<file path="config.mk">
export PLATFORM = asap7
export DESIGN_NAME = jtag_tap_oversampled
export DESIGN_NICKNAME = d
export VERILOG_FILES = /design/src/rtl/jtag_tap_oversampled.sv
export SDC_FILE = /design/constraint.sdc
export NUM_CORES = 1
export LEC_CHECK = 0
export BUFFER_PORTS_ARGS = -buffer_cell BUFx3_ASAP7_75t_R
export CAP_MARGIN = 15
export CORE_MARGIN = 2
export CORE_UTILIZATION = 55
export CORNER = BC
export DETAILED_ROUTE_END_ITERATION = 12
export HOLD_SLACK_MARGIN = 10.0
export PLACE_DENSITY = 0.78
export SLEW_MARGIN = 20
export SYNTH_ARGS = -nofsm -noshare
export SYNTH_HDL_FRONTEND = slang
export SYNTH_SLANG_ARGS = --single-unit
</file>
<file path="constraint.sdc">
# times in ps, capacitances in fF
create_clock -name clkin -period 223 [get_ports clkin]
set_input_delay 66.9 -clock clkin [delete_from_list [all_inputs] [get_ports clkin]]
set_output_delay 66.9 -clock clkin [all_outputs]
set_load 5 [all_outputs]
</file>
<file path="src/rtl/jtag_tap_oversampled.sv">
// ============================================================================
//  Module      : jtag_tap_oversampled
//  Description : IEEE 1149.1 TAP controller with the JTAG pins oversampled
//                into the system clock domain. Nothing here is clocked by tck.
//                Implements the IR plus IDCODE, BYPASS and one USER data
//                register, with capture/update strobes toward debug logic.
//  Options     : JTAG_TAP_TRST_EN adds a synchronised trst_n input that
//                holds the TAP in Test-Logic-Reset while it is low.
//  Revision    : 1.0 - initial release
// ============================================================================
`default_nettype none

module jtag_tap_oversampled #(
    parameter int                  IR_WIDTH    = 5,
    parameter logic [31:0]         IDCODE_VAL  = 32'h1000_0A6F,
    parameter int                  USER_WIDTH  = 32,
    parameter int                  SYNC_STAGES = 2,
    parameter logic [IR_WIDTH-1:0] USER_INSTR  = 5'h10
) (
    input  logic                  clkin,
    input  logic                  rst_n,
    input  logic                  tck,
    input  logic                  tms,
    input  logic                  tdi,
`ifdef JTAG_TAP_TRST_EN
    input  logic                  trst_n,
`endif
    output logic                  tdo,
    output logic [3:0]            tap_state,
    output logic [IR_WIDTH-1:0]   ir_value,
    output logic                  user_capture,
    input  logic [USER_WIDTH-1:0] user_capture_data,
    output logic                  user_update,
    output logic [USER_WIDTH-1:0] user_update_data
);

    // IDCODE opcode, also the instruction loaded in Test-Logic-Reset
    localparam logic [IR_WIDTH-1:0] c_IDCODE_OP  = {{(IR_WIDTH-1){1'b0}}, 1'b1};
    // Fixed pattern the IR captures so a scan chain can be sized/verified
    localparam logic [IR_WIDTH-1:0] c_IR_CAPTURE = {{(IR_WIDTH-2){1'b0}}, 2'b01};

    typedef enum logic [3:0] {
        ST_TLR   = 4'd0,  ST_RTI   = 4'd1,  ST_SELDR = 4'd2,  ST_CAPDR = 4'd3,
        ST_SHDR  = 4'd4,  ST_EX1DR = 4'd5,  ST_PAUDR = 4'd6,  ST_EX2DR = 4'd7,
        ST_UPDDR = 4'd8,  ST_SELIR = 4'd9,  ST_CAPIR = 4'd10, ST_SHIR  = 4'd11,
        ST_EX1IR = 4'd12, ST_PAUIR = 4'd13, ST_EX2IR = 4'd14, ST_UPDIR = 4'd15
    } tap_state_t;

    logic [SYNC_STAGES-1:0] r_tck_sync;
    logic [SYNC_STAGES-1:0] r_tms_sync;
    logic [SYNC_STAGES-1:0] r_tdi_sync;
    logic                   r_tck_prev;
    logic                   w_tck_s;
    logic                   w_tms_s;
    logic                   w_tdi_s;
    logic                   w_rise;
    logic                   w_fall;
    logic                   w_trst_active;

    tap_state_t             r_state;
    tap_state_t             w_state_next;

    logic [IR_WIDTH-1:0]    r_ir_shift;
    logic [31:0]            r_idcode_shift;
    logic [USER_WIDTH-1:0]  r_user_shift;
    logic                   r_bypass;
    logic                   w_sel_idcode;
    logic                   w_sel_user;
    logic                   w_dr_lsb;

    // Pin synchronisers; tms/tdi use the same depth as tck so they stay aligned
    always_ff @(posedge clkin or negedge rst_n) begin
        if (!rst_n) begin
            r_tck_sync <= '0;
            r_tms_sync <= '0;
            r_tdi_sync <= '0;
            r_tck_prev <= 1'b0;
        end else begin
            r_tck_sync <= {r_tck_sync[SYNC_STAGES-2:0], tck};
            r_tms_sync <= {r_tms_sync[SYNC_STAGES-2:0], tms};
            r_tdi_sync <= {r_tdi_sync[SYNC_STAGES-2:0], tdi};
            r_tck_prev <= r_tck_sync[SYNC_STAGES-1];
        end
    end

    assign w_tck_s = r_tck_sync[SYNC_STAGES-1];
    assign w_tms_s = r_tms_sync[SYNC_STAGES-1];
    assign w_tdi_s = r_tdi_sync[SYNC_STAGES-1];
    assign w_rise  =  w_tck_s & ~r_tck_prev;
    assign w_fall  = ~w_tck_s &  r_tck_prev;

`ifdef JTAG_TAP_TRST_EN
    logic [SYNC_STAGES-1:0] r_trst_sync;

    // trst_n synchroniser; resets low so the TAP stays held until it propagates
    always_ff @(posedge clkin or negedge rst_n) begin
        if (!rst_n) begin
            r_trst_sync <= '0;
        end else begin
            r_trst_sync <= {r_trst_sync[SYNC_STAGES-2:0], trst_n};
        end
    end

    assign w_trst_active = ~r_trst_sync[SYNC_STAGES-1];
`else
    assign w_trst_active = 1'b0;
`endif

    // DR selection from the active instruction; unknown opcodes fall to BYPASS
    assign w_sel_idcode = (ir_value == c_IDCODE_OP);
    assign w_sel_user   = (ir_value == USER_INSTR) && !w_sel_idcode;
    assign w_dr_lsb     = w_sel_idcode ? r_idcode_shift[0] :
                          w_sel_user   ? r_user_shift[0]   : r_bypass;

    // TAP state register
    always_ff @(posedge clkin or negedge rst_n) begin
        if (!rst_n) begin
            r_state <= ST_TLR;
        end else if (w_trst_active) begin
            r_state <= ST_TLR;
        end else begin
            r_state <= w_state_next;
        end
    end

    // Standard 1149.1 transition graph, advanced only on a recognised tck rise
    always_comb begin
        w_state_next = r_state;
        if (w_rise) begin
            case (r_state)
                ST_TLR:   w_state_next = w_tms_s ? ST_TLR   : ST_RTI;
                ST_RTI:   w_state_next = w_tms_s ? ST_SELDR : ST_RTI;
                ST_SELDR: w_state_next = w_tms_s ? ST_SELIR : ST_CAPDR;
                ST_CAPDR: w_state_next = w_tms_s ? ST_EX1DR : ST_SHDR;
                ST_SHDR:  w_state_next = w_tms_s ? ST_EX1DR : ST_SHDR;
                ST_EX1DR: w_state_next = w_tms_s ? ST_UPDDR : ST_PAUDR;
                ST_PAUDR: w_state_next = w_tms_s ? ST_EX2DR : ST_PAUDR;
                ST_EX2DR: w_state_next = w_tms_s ? ST_UPDDR : ST_SHDR;
                ST_UPDDR: w_state_next = w_tms_s ? ST_SELDR : ST_RTI;
                ST_SELIR: w_state_next = w_tms_s ? ST_TLR   : ST_CAPIR;
                ST_CAPIR: w_state_next = w_tms_s ? ST_EX1IR : ST_SHIR;
                ST_SHIR:  w_state_next = w_tms_s ? ST_EX1IR : ST_SHIR;
                ST_EX1IR: w_state_next = w_tms_s ? ST_UPDIR : ST_PAUIR;
                ST_PAUIR: w_state_next = w_tms_s ? ST_EX2IR : ST_PAUIR;
                ST_EX2IR: w_state_next = w_tms_s ? ST_UPDIR : ST_SHIR;
                ST_UPDIR: w_state_next = w_tms_s ? ST_SELDR : ST_RTI;
                default:  w_state_next = ST_TLR;
            endcase
        end
    end

    assign tap_state = r_state;

    // Capture and shift on tck rise, keyed on the state before the transition
    always_ff @(posedge clkin or negedge rst_n) begin
        if (!rst_n) begin
            r_ir_shift     <= '0;
            r_idcode_shift <= '0;
            r_user_shift   <= '0;
            r_bypass       <= 1'b0;
        end else if (w_rise) begin
            case (r_state)
                ST_CAPIR: r_ir_shift <= c_IR_CAPTURE;
                ST_SHIR:  r_ir_shift <= {w_tdi_s, r_ir_shift[IR_WIDTH-1:1]};
                ST_CAPDR: begin
                    if (w_sel_idcode)    r_idcode_shift <= IDCODE_VAL;
                    else if (w_sel_user) r_user_shift   <= user_capture_data;
                    else                 r_bypass       <= 1'b0;
                end
                ST_SHDR: begin
                    if (w_sel_idcode)    r_idcode_shift <= {w_tdi_s, r_idcode_shift[31:1]};
                    else if (w_sel_user) r_user_shift   <= {w_tdi_s, r_user_shift[USER_WIDTH-1:1]};
                    else                 r_bypass       <= w_tdi_s;
                end
                default: ;
            endcase
        end
    end

    // One-clkin capture strobe toward the USER register consumer
    always_ff @(posedge clkin or negedge rst_n) begin
        if (!rst_n) begin
            user_capture <= 1'b0;
        end else begin
            user_capture <= w_rise && !w_trst_active && (r_state == ST_CAPDR) && w_sel_user;
        end
    end

    // Falling-edge work: drive tdo, commit IR and USER updates
    always_ff @(posedge clkin or negedge rst_n) begin
        if (!rst_n) begin
            tdo              <= 1'b0;
            ir_value         <= c_IDCODE_OP;
            user_update      <= 1'b0;
            user_update_data <= '0;
        end else begin
            user_update <= 1'b0;
            if (w_trst_active) begin
                ir_value <= c_IDCODE_OP;
            end else if (w_fall) begin
                case (r_state)
                    ST_SHIR:  tdo <= r_ir_shift[0];
                    ST_SHDR:  tdo <= w_dr_lsb;
                    ST_UPDIR: ir_value <= r_ir_shift;
                    ST_TLR:   ir_value <= c_IDCODE_OP;
                    ST_UPDDR: begin
                        if (w_sel_user) begin
                            user_update_data <= r_user_shift;
                            user_update      <= 1'b1;
                        end
                    end
                    default: ;
                endcase
            end
        end
    end

endmodule

`default_nettype wire

</file>
==> summary.txt, run 1 <==
Layout
  • Nets: 808
  • Area of the multi-input gates: 33.9 sq um
  • Fillers: 763
  • Register area: 45.9 sq um
  • Ant diodes: 0
  • Post-Layout Cell Count: 873
  • Area grow syn2layout: 24.1%
  • Share of layout cells above drive strength 1: 30.3%

Logic synthesis
  • Largest family of logic cells by synthesized area: compound AO/OA/AOI/OAI gates
  • Cell Area, Synth: 85.7 sq um
  • Cells after Synth: 558
  • Register area share after synthesis: 53.5%
  • Seq cells post-synth: 121
  • YS warnings: 1
  • Ys flop type: DFFASRHQNx1
  • Synth area leader: DFFASRHQNx1
  • Xor and xnor fraction of the mapped netlist area: 0.187%
  • Compound-Gate Fraction of Synth Area: 21.1%
  • Most frequent cell after synthesis: DFFASRHQNx1
  • Adder-Cell Fraction of Synth Area: 0%
  • Top post-synthesis cells by area: DFFASRHQNx1, OA21x2, NAND2x1, AO21x1, OAI21x1
  • Synth async-reset ratio: 100%
  • Simple-Gate Fraction of Synth Area: 18.3%
  • Avg Cell Area, Syn: 0.154 sq um
  • Post-synth top cells: DFFASRHQNx1, NAND2x1, OA21x2
  • Yosys top cell area share: 53.5%
  • Synth unique cells: 32

Routing
  • M4 wire len: 161 um
  • Wirelength, routed: 1620 um
  • Antenna-violating nets left: 0
  • WL/cell: 1.85 um
  • M2 Routed Length: 563 um
  • Remaining DRCs: 0
  • M3 WL post-DR: 808 um
  • Via Count: 5,771
  • Detail-routed via count per cell: 6.61
  • TritonRoute pass-1 iters: 4
  • Drt initial violations: 222

Place
  • Detail Placement HPWL: 1160 um
  • Cell count after placement: 832
  • Port buffer count: 80
  • Final GP Congestion: 0.545

Outcome
  • Outcome: finished clean

Floorplan
  • Die area: 272 sq um
  • Initial Util: 56.8%
  • DIE HEIGHT: 16.5 um
  • Io pins: 81
  • Die X-Extent: 16.5 um
  • Row count: 45
  • Core ar.: 151 sq um

Worst setup path
  • Critical path required time: 269 ps
  • Flop-to-flop setup slack: 2 ps
  • Crit path from: tap_state[0]
  • Crit end category: flop
  • Critical path class: flop to flop
  • CP max FO: 34
  • Startpoint Class: flop
  • Reg2reg start: tap_state[0]
  • CP arrival: 266 ps

Clocking
  • Number of CTS-inserted buffers: 17
  • Clk buf depth: 2
  • CTS clk-pin slew, worst paths: 10 ps
  • CTS sink cnt: 121
  • H-tree depth: 4
  • TritonCTS clock tree: done
  • Worst skew pair latency: 61 ps
  • Root Buffer: BUFx4

Global route
  • Grt total ovfl: 0
  • Largest net degree at the start of global routing: 39
  • First-pass GRT wire length: 2620 um
  • Gr usage total: 7.43%
  • Vias in the first global route: 5,383

STA
  • Min cycle time layout: 221 ps
  • Final setup vio count: 0
  • Final Cycle Share: 99.0%
  • Max-slew violation count: 0
  • Final hold violation count: 0
  • F_max: 4530 MHz
  • WHS: 10.9 ps
  • Skew final: 4.14 ps
  • Max_slew headroom: 75.2%
  • Tightest Pin Transition: 79.3 ps

Run
  • Max-cap violations: 0

Power and ir drop
  • LEAKAGE: 54.9 nW
  • PwrDens: 24,400 nW/um^2
  • Peak supply drop: 8.32 mV

Min path
  • Hold WC Path Type: primary input to async pin
-- final cells by class --
cell class / instances / area share (%)
clock buffers: 28 / 5.11
clock inverters: 3 / 0.219
inverters: 52 / 2.29
multi-input cells: 346 / 31.9
flip-flops and latches: 121 / 43.1
well taps: 90 / 2.47
tie cells: 121 / 4.98
repair buffers: 112 / 9.94
-- cells by family (layout without fill, tap and decap cells) --
logic type | after synthesis | in the layout
flip-flops | 121 | 121
XOR/XNOR | 1 | 1
buffers and inverters | 90 | 195
other | 1 | 121
AO/OA/AOI/OAI | 169 | 169
AND/OR/NAND/NOR | 176 | 176
-- where the power goes --
group          total [W]  leakage [nW]  switching [W]  internal (W)
clock network    0.00101          5.28       0.000331      0.000680
logic           0.000853          37.1       0.000487      0.000365
registers       0.000732          12.5      0.0000803      0.000652
-- flip-flops by register name (all words and copies together), names as in the netlist --
signal	count
r_tms_sync	2
tap_state	4
user_capture	1
r_bypass	1
r_idcode_shift	32
user_update_data	32
r_ir_shift	5
r_user_shift	32
tdo	1
r_tck_sync	2
r_tck_prev	1
user_update	1
r_tdi_sync	2
ir_value	5
-- stage by stage --
stage | util (%) | total power (W) | cell area, sq um | TNS [ps] | worst slack [ps]
floorplan | - | 0.00139 | 91.0 | 0 | 30.1
global placement | 65.9 | 0.00151 | 99.5 | 0 | 22.7
detailed placement | 65.9 | 0.00152 | 99.5 | 0 | 20.6
CTS | 70.4 | 0.00259 | 106 | 0 | 0.305
global route | 70.5 | 0.00267 | 106 | -2.32 | -1.00
finish | 70.5 | 0.00260 | 106 | 0 | 2.19
-- final timing paths --
kind | endpoint | cells past startpoint
worst max-delay path | r_user_shift[28] | 8
worst min-delay path | r_user_shift[9] | 1
worst max register to register | r_user_shift[28] | 8
worst min register to register | r_tck_sync[1] | 1
max in group asynchronous | ir_value[4] | 2
min in group clkin | r_tms_sync[0] | 2
-- per-layer routing --
layer	vias to the layer above	part of all wire, %	GRT usage, %
M5	0	5.3	3.21
M4	73	10	2.17
M2	3187	35	16.4
M6	0	0	0
M3	355	50	14.6
M7	-	0	0
M1	2156	-	-
-- what timing repair did --
action | in CTS | in global routing
setup buffers | 6 | 1
gates resized for setup | 9 | 6
hold buffers | 3 | 0
setup endpoints to repair | 3 | 3
hold endpoints to repair | 3 | 0
pin swaps | 0 | 0
cloned | 0 | 0
-- placed cells by master (no fill, tap or decap), types with 6 or more instances in the layout --
master / Yosys / routed
INVx1: 47 / 46
BUFx10: 0 / 16
AOI21x1: 12 / 12
BUFx3: 11 / 95
NOR2x1: 35 / 35
TIEHIx1: 1 / 121
BUFx12: 0 / 6
OR3x1: 35 / 34
OA21x2: 70 / 70
BUFx6f: 9 / 14
OAI21x1: 28 / 28
AND3x1: 16 / 15
AO21x1: 41 / 41
NAND2x1: 74 / 74
DFFASRHQNx1: 121 / 121
-- worst max-delay path, stage by stage (launching register included) --
cell	delay (ps)
DFFASRHQNx1	45
BUFx3	16
BUFx3	16
NAND2x2	10
OR3x2	38
BUFx6f	26
NOR2x1	13
AO21x1	14
OA21x2	16
Note: power is estimated with default switching activity, not from simulation.
==> run 2: changes to the inputs <==
BUFFER_PORTS_ARGS = not set   (was -buffer_cell BUFx3_ASAP7_75t_R)
DONT_BUFFER_PORTS = 1   (was not set)
PLACE_DENSITY = 0.73   (was 0.78)
==> run 2 against run 1 <==
Against the previous run: clock power decreased by 9%; sequential power about the same; routed wire length decreased by 6.2%; register-to-register slack improved by 12 ps; critical path type is now flop to output pin; largest cell class unchanged.
==> summary.txt, run 2 (synthesis results as in run 1) <==
Outcome
  • Outcome: finished clean

Global route
  • Grt total ovfl: 0
  • Vias in the first global route: 4,853
  • Gr usage total: 6.90%
  • Largest net degree at the start of global routing: 122
  • First-pass GRT wire length: 2410 um

STA
  • Max-slew violation count: 0
  • F_max: 4610 MHz
  • Min cycle time layout: 217 ps
  • Skew final: 3.81 ps
  • Final setup vio count: 0
  • RSZ-0062 raised after global routing: false
  • Max_slew headroom: 25.3%
  • Tightest Pin Transition: 239 ps
  • Final Cycle Share: 97.2%
  • Final hold violation count: 0
  • Fin Setup TNS: 0 ps

Worst setup path
  • CP max FO: 5
  • CP arrival: 150 ps
  • Startpoint Class: flop
  • Critical path class: flop to output pin
  • Critical path required time: 156 ps
  • Crit end category: output pin

Routing
  • Via Count: 5,373
  • WL/cell: 1.91 um
  • M3 WL post-DR: 729 um
  • Drt initial violations: 222
  • Antenna-violating nets left: 0
  • TritonRoute pass-1 iters: 3
  • Remaining DRCs: 0
  • M4 wire len: 148 um
  • Detail-routed via count per cell: 6.76
  • M2 Routed Length: 548 um
  • Wirelength, routed: 1520 um

Place
  • Final GP Congestion: 0.581
  • Detail Placement HPWL: 1060 um
  • Port buffer count: 0

Run
  • Max-cap violations: 0

Layout
  • Nets: 729
  • Layout Utilization: 65.4%
  • Area grow syn2layout: 15.1%
  • Ant diodes: 0
  • Most frequent cells in the layout: DFFASRHQNx1, TIEHIx1, NAND2x1
  • Share of layout cells above drive strength 1: 22.6%
  • Largest registers: r_idcode_shift: 32 flops, r_user_shift: 32 flops, user_update_data: 32 flops

Clocking
  • Number of CTS-inserted buffers: 17
  • CTS clk-pin slew, worst paths: 11 ps
  • CTS sink cnt: 121
  • TritonCTS clock tree: done
  • Worst skew pair latency: 61 ps
  • Root Buffer: BUFx4
  • H-tree depth: 4
  • Clk buf depth: 2

Power and ir drop
  • PwrDens: 24,600 nW/um^2
  • LEAKAGE: 47.3 nW
  • Peak supply drop: 8.92 mV

Floorplan
  • Io pins: 81
  • Initial Util: 56.8%
  • Die area: 272 sq um
  • DIE HEIGHT: 16.5 um
  • Die X-Extent: 16.5 um
  • Row count: 45
  • Core ar.: 151 sq um

Min path
  • Hold WC Path Type: primary input to flop
==> run 2: changes by cell type in the layout (fill, tap and decap cells not counted), sizes merged <==
cell,change
BUF,-84
INV,+6
==> run 2: final cells by class <==
class	instances	area, sq um
clock buffer	23	4.39
clock inverter	9	0.744
fill	747	52.2
inverter	52	2.45
multi-input combinational	346	33.9
sequential	121	45.9
tap	90	2.62
tie	121	5.29
timing repair buffer	33	3.43
==> run 2: where the power goes <==
group          internal (W)  leakage [nW]  switching (W)
Sequential         0.000652          12.5      0.0000792
Clock              0.000566          4.67       0.000350
Combinational      0.000312          30.1       0.000468
==> run 2: worst max-delay path, stage by stage (launching register included) <==
cell and delay, ps:
DFFASRHQNx1 45, BUFx6f 17, INVx2 7, BUFx4f 18
==> run 2: repair_timing <==
action | in CTS | in global routing
endpoints found under the hold margin | 124 | 1
endpoints found under the setup margin | 3 | 3
hold buffers | 7 | 1
setup buffers | 3 | 3
==> run 2: through the flow <==
step	instances	worst slack, ps	hold slack (ps)	total power (W)	area (sq um)
2_1_floorplan	678	30.1	30.8	0.00139	91.0
3_3_place_gp	749	23.2	31.2	0.00144	92.1
3_5_place_dp	749	20.6	31.2	0.00145	92.1
4_1_cts	791	-3.04	14.7	0.00242	98.3
5_1_grt	795	0.612	12.5	0.00250	98.7
6_report	795	6.21	16.3	0.00243	98.7
==> run 2: metal layers <==
layer  share of wire, %  track usage, %
M2                   36            15.4
M3                   48            12.8
M4                  9.8            2.47
M5                  5.9            3.41
M6                    0               0
M7                    0               0
==> run 2: path summary, 6_finish.rpt <==
| check | slack [ps] | from | endpoint | depth (start not counted) |
|---|---|---|---|---|
| setup / recovery | 6 | tap_state[2] | tap_state[2] | 3 |
| hold / removal | 16 | tck | r_tck_sync[0] | 2 |
| setup reg to reg | 14 | ir_value[1] | user_update_data[19] | 5 |
| hold reg to reg | 31 | r_tck_sync[0] | r_tck_sync[1] | 1 |
| max in group asynchronous | 120 | rst_n | r_idcode_shift[19] | 2 |
| min in group asynchronous | 21 | rst_n | user_update_data[7] | 2 |
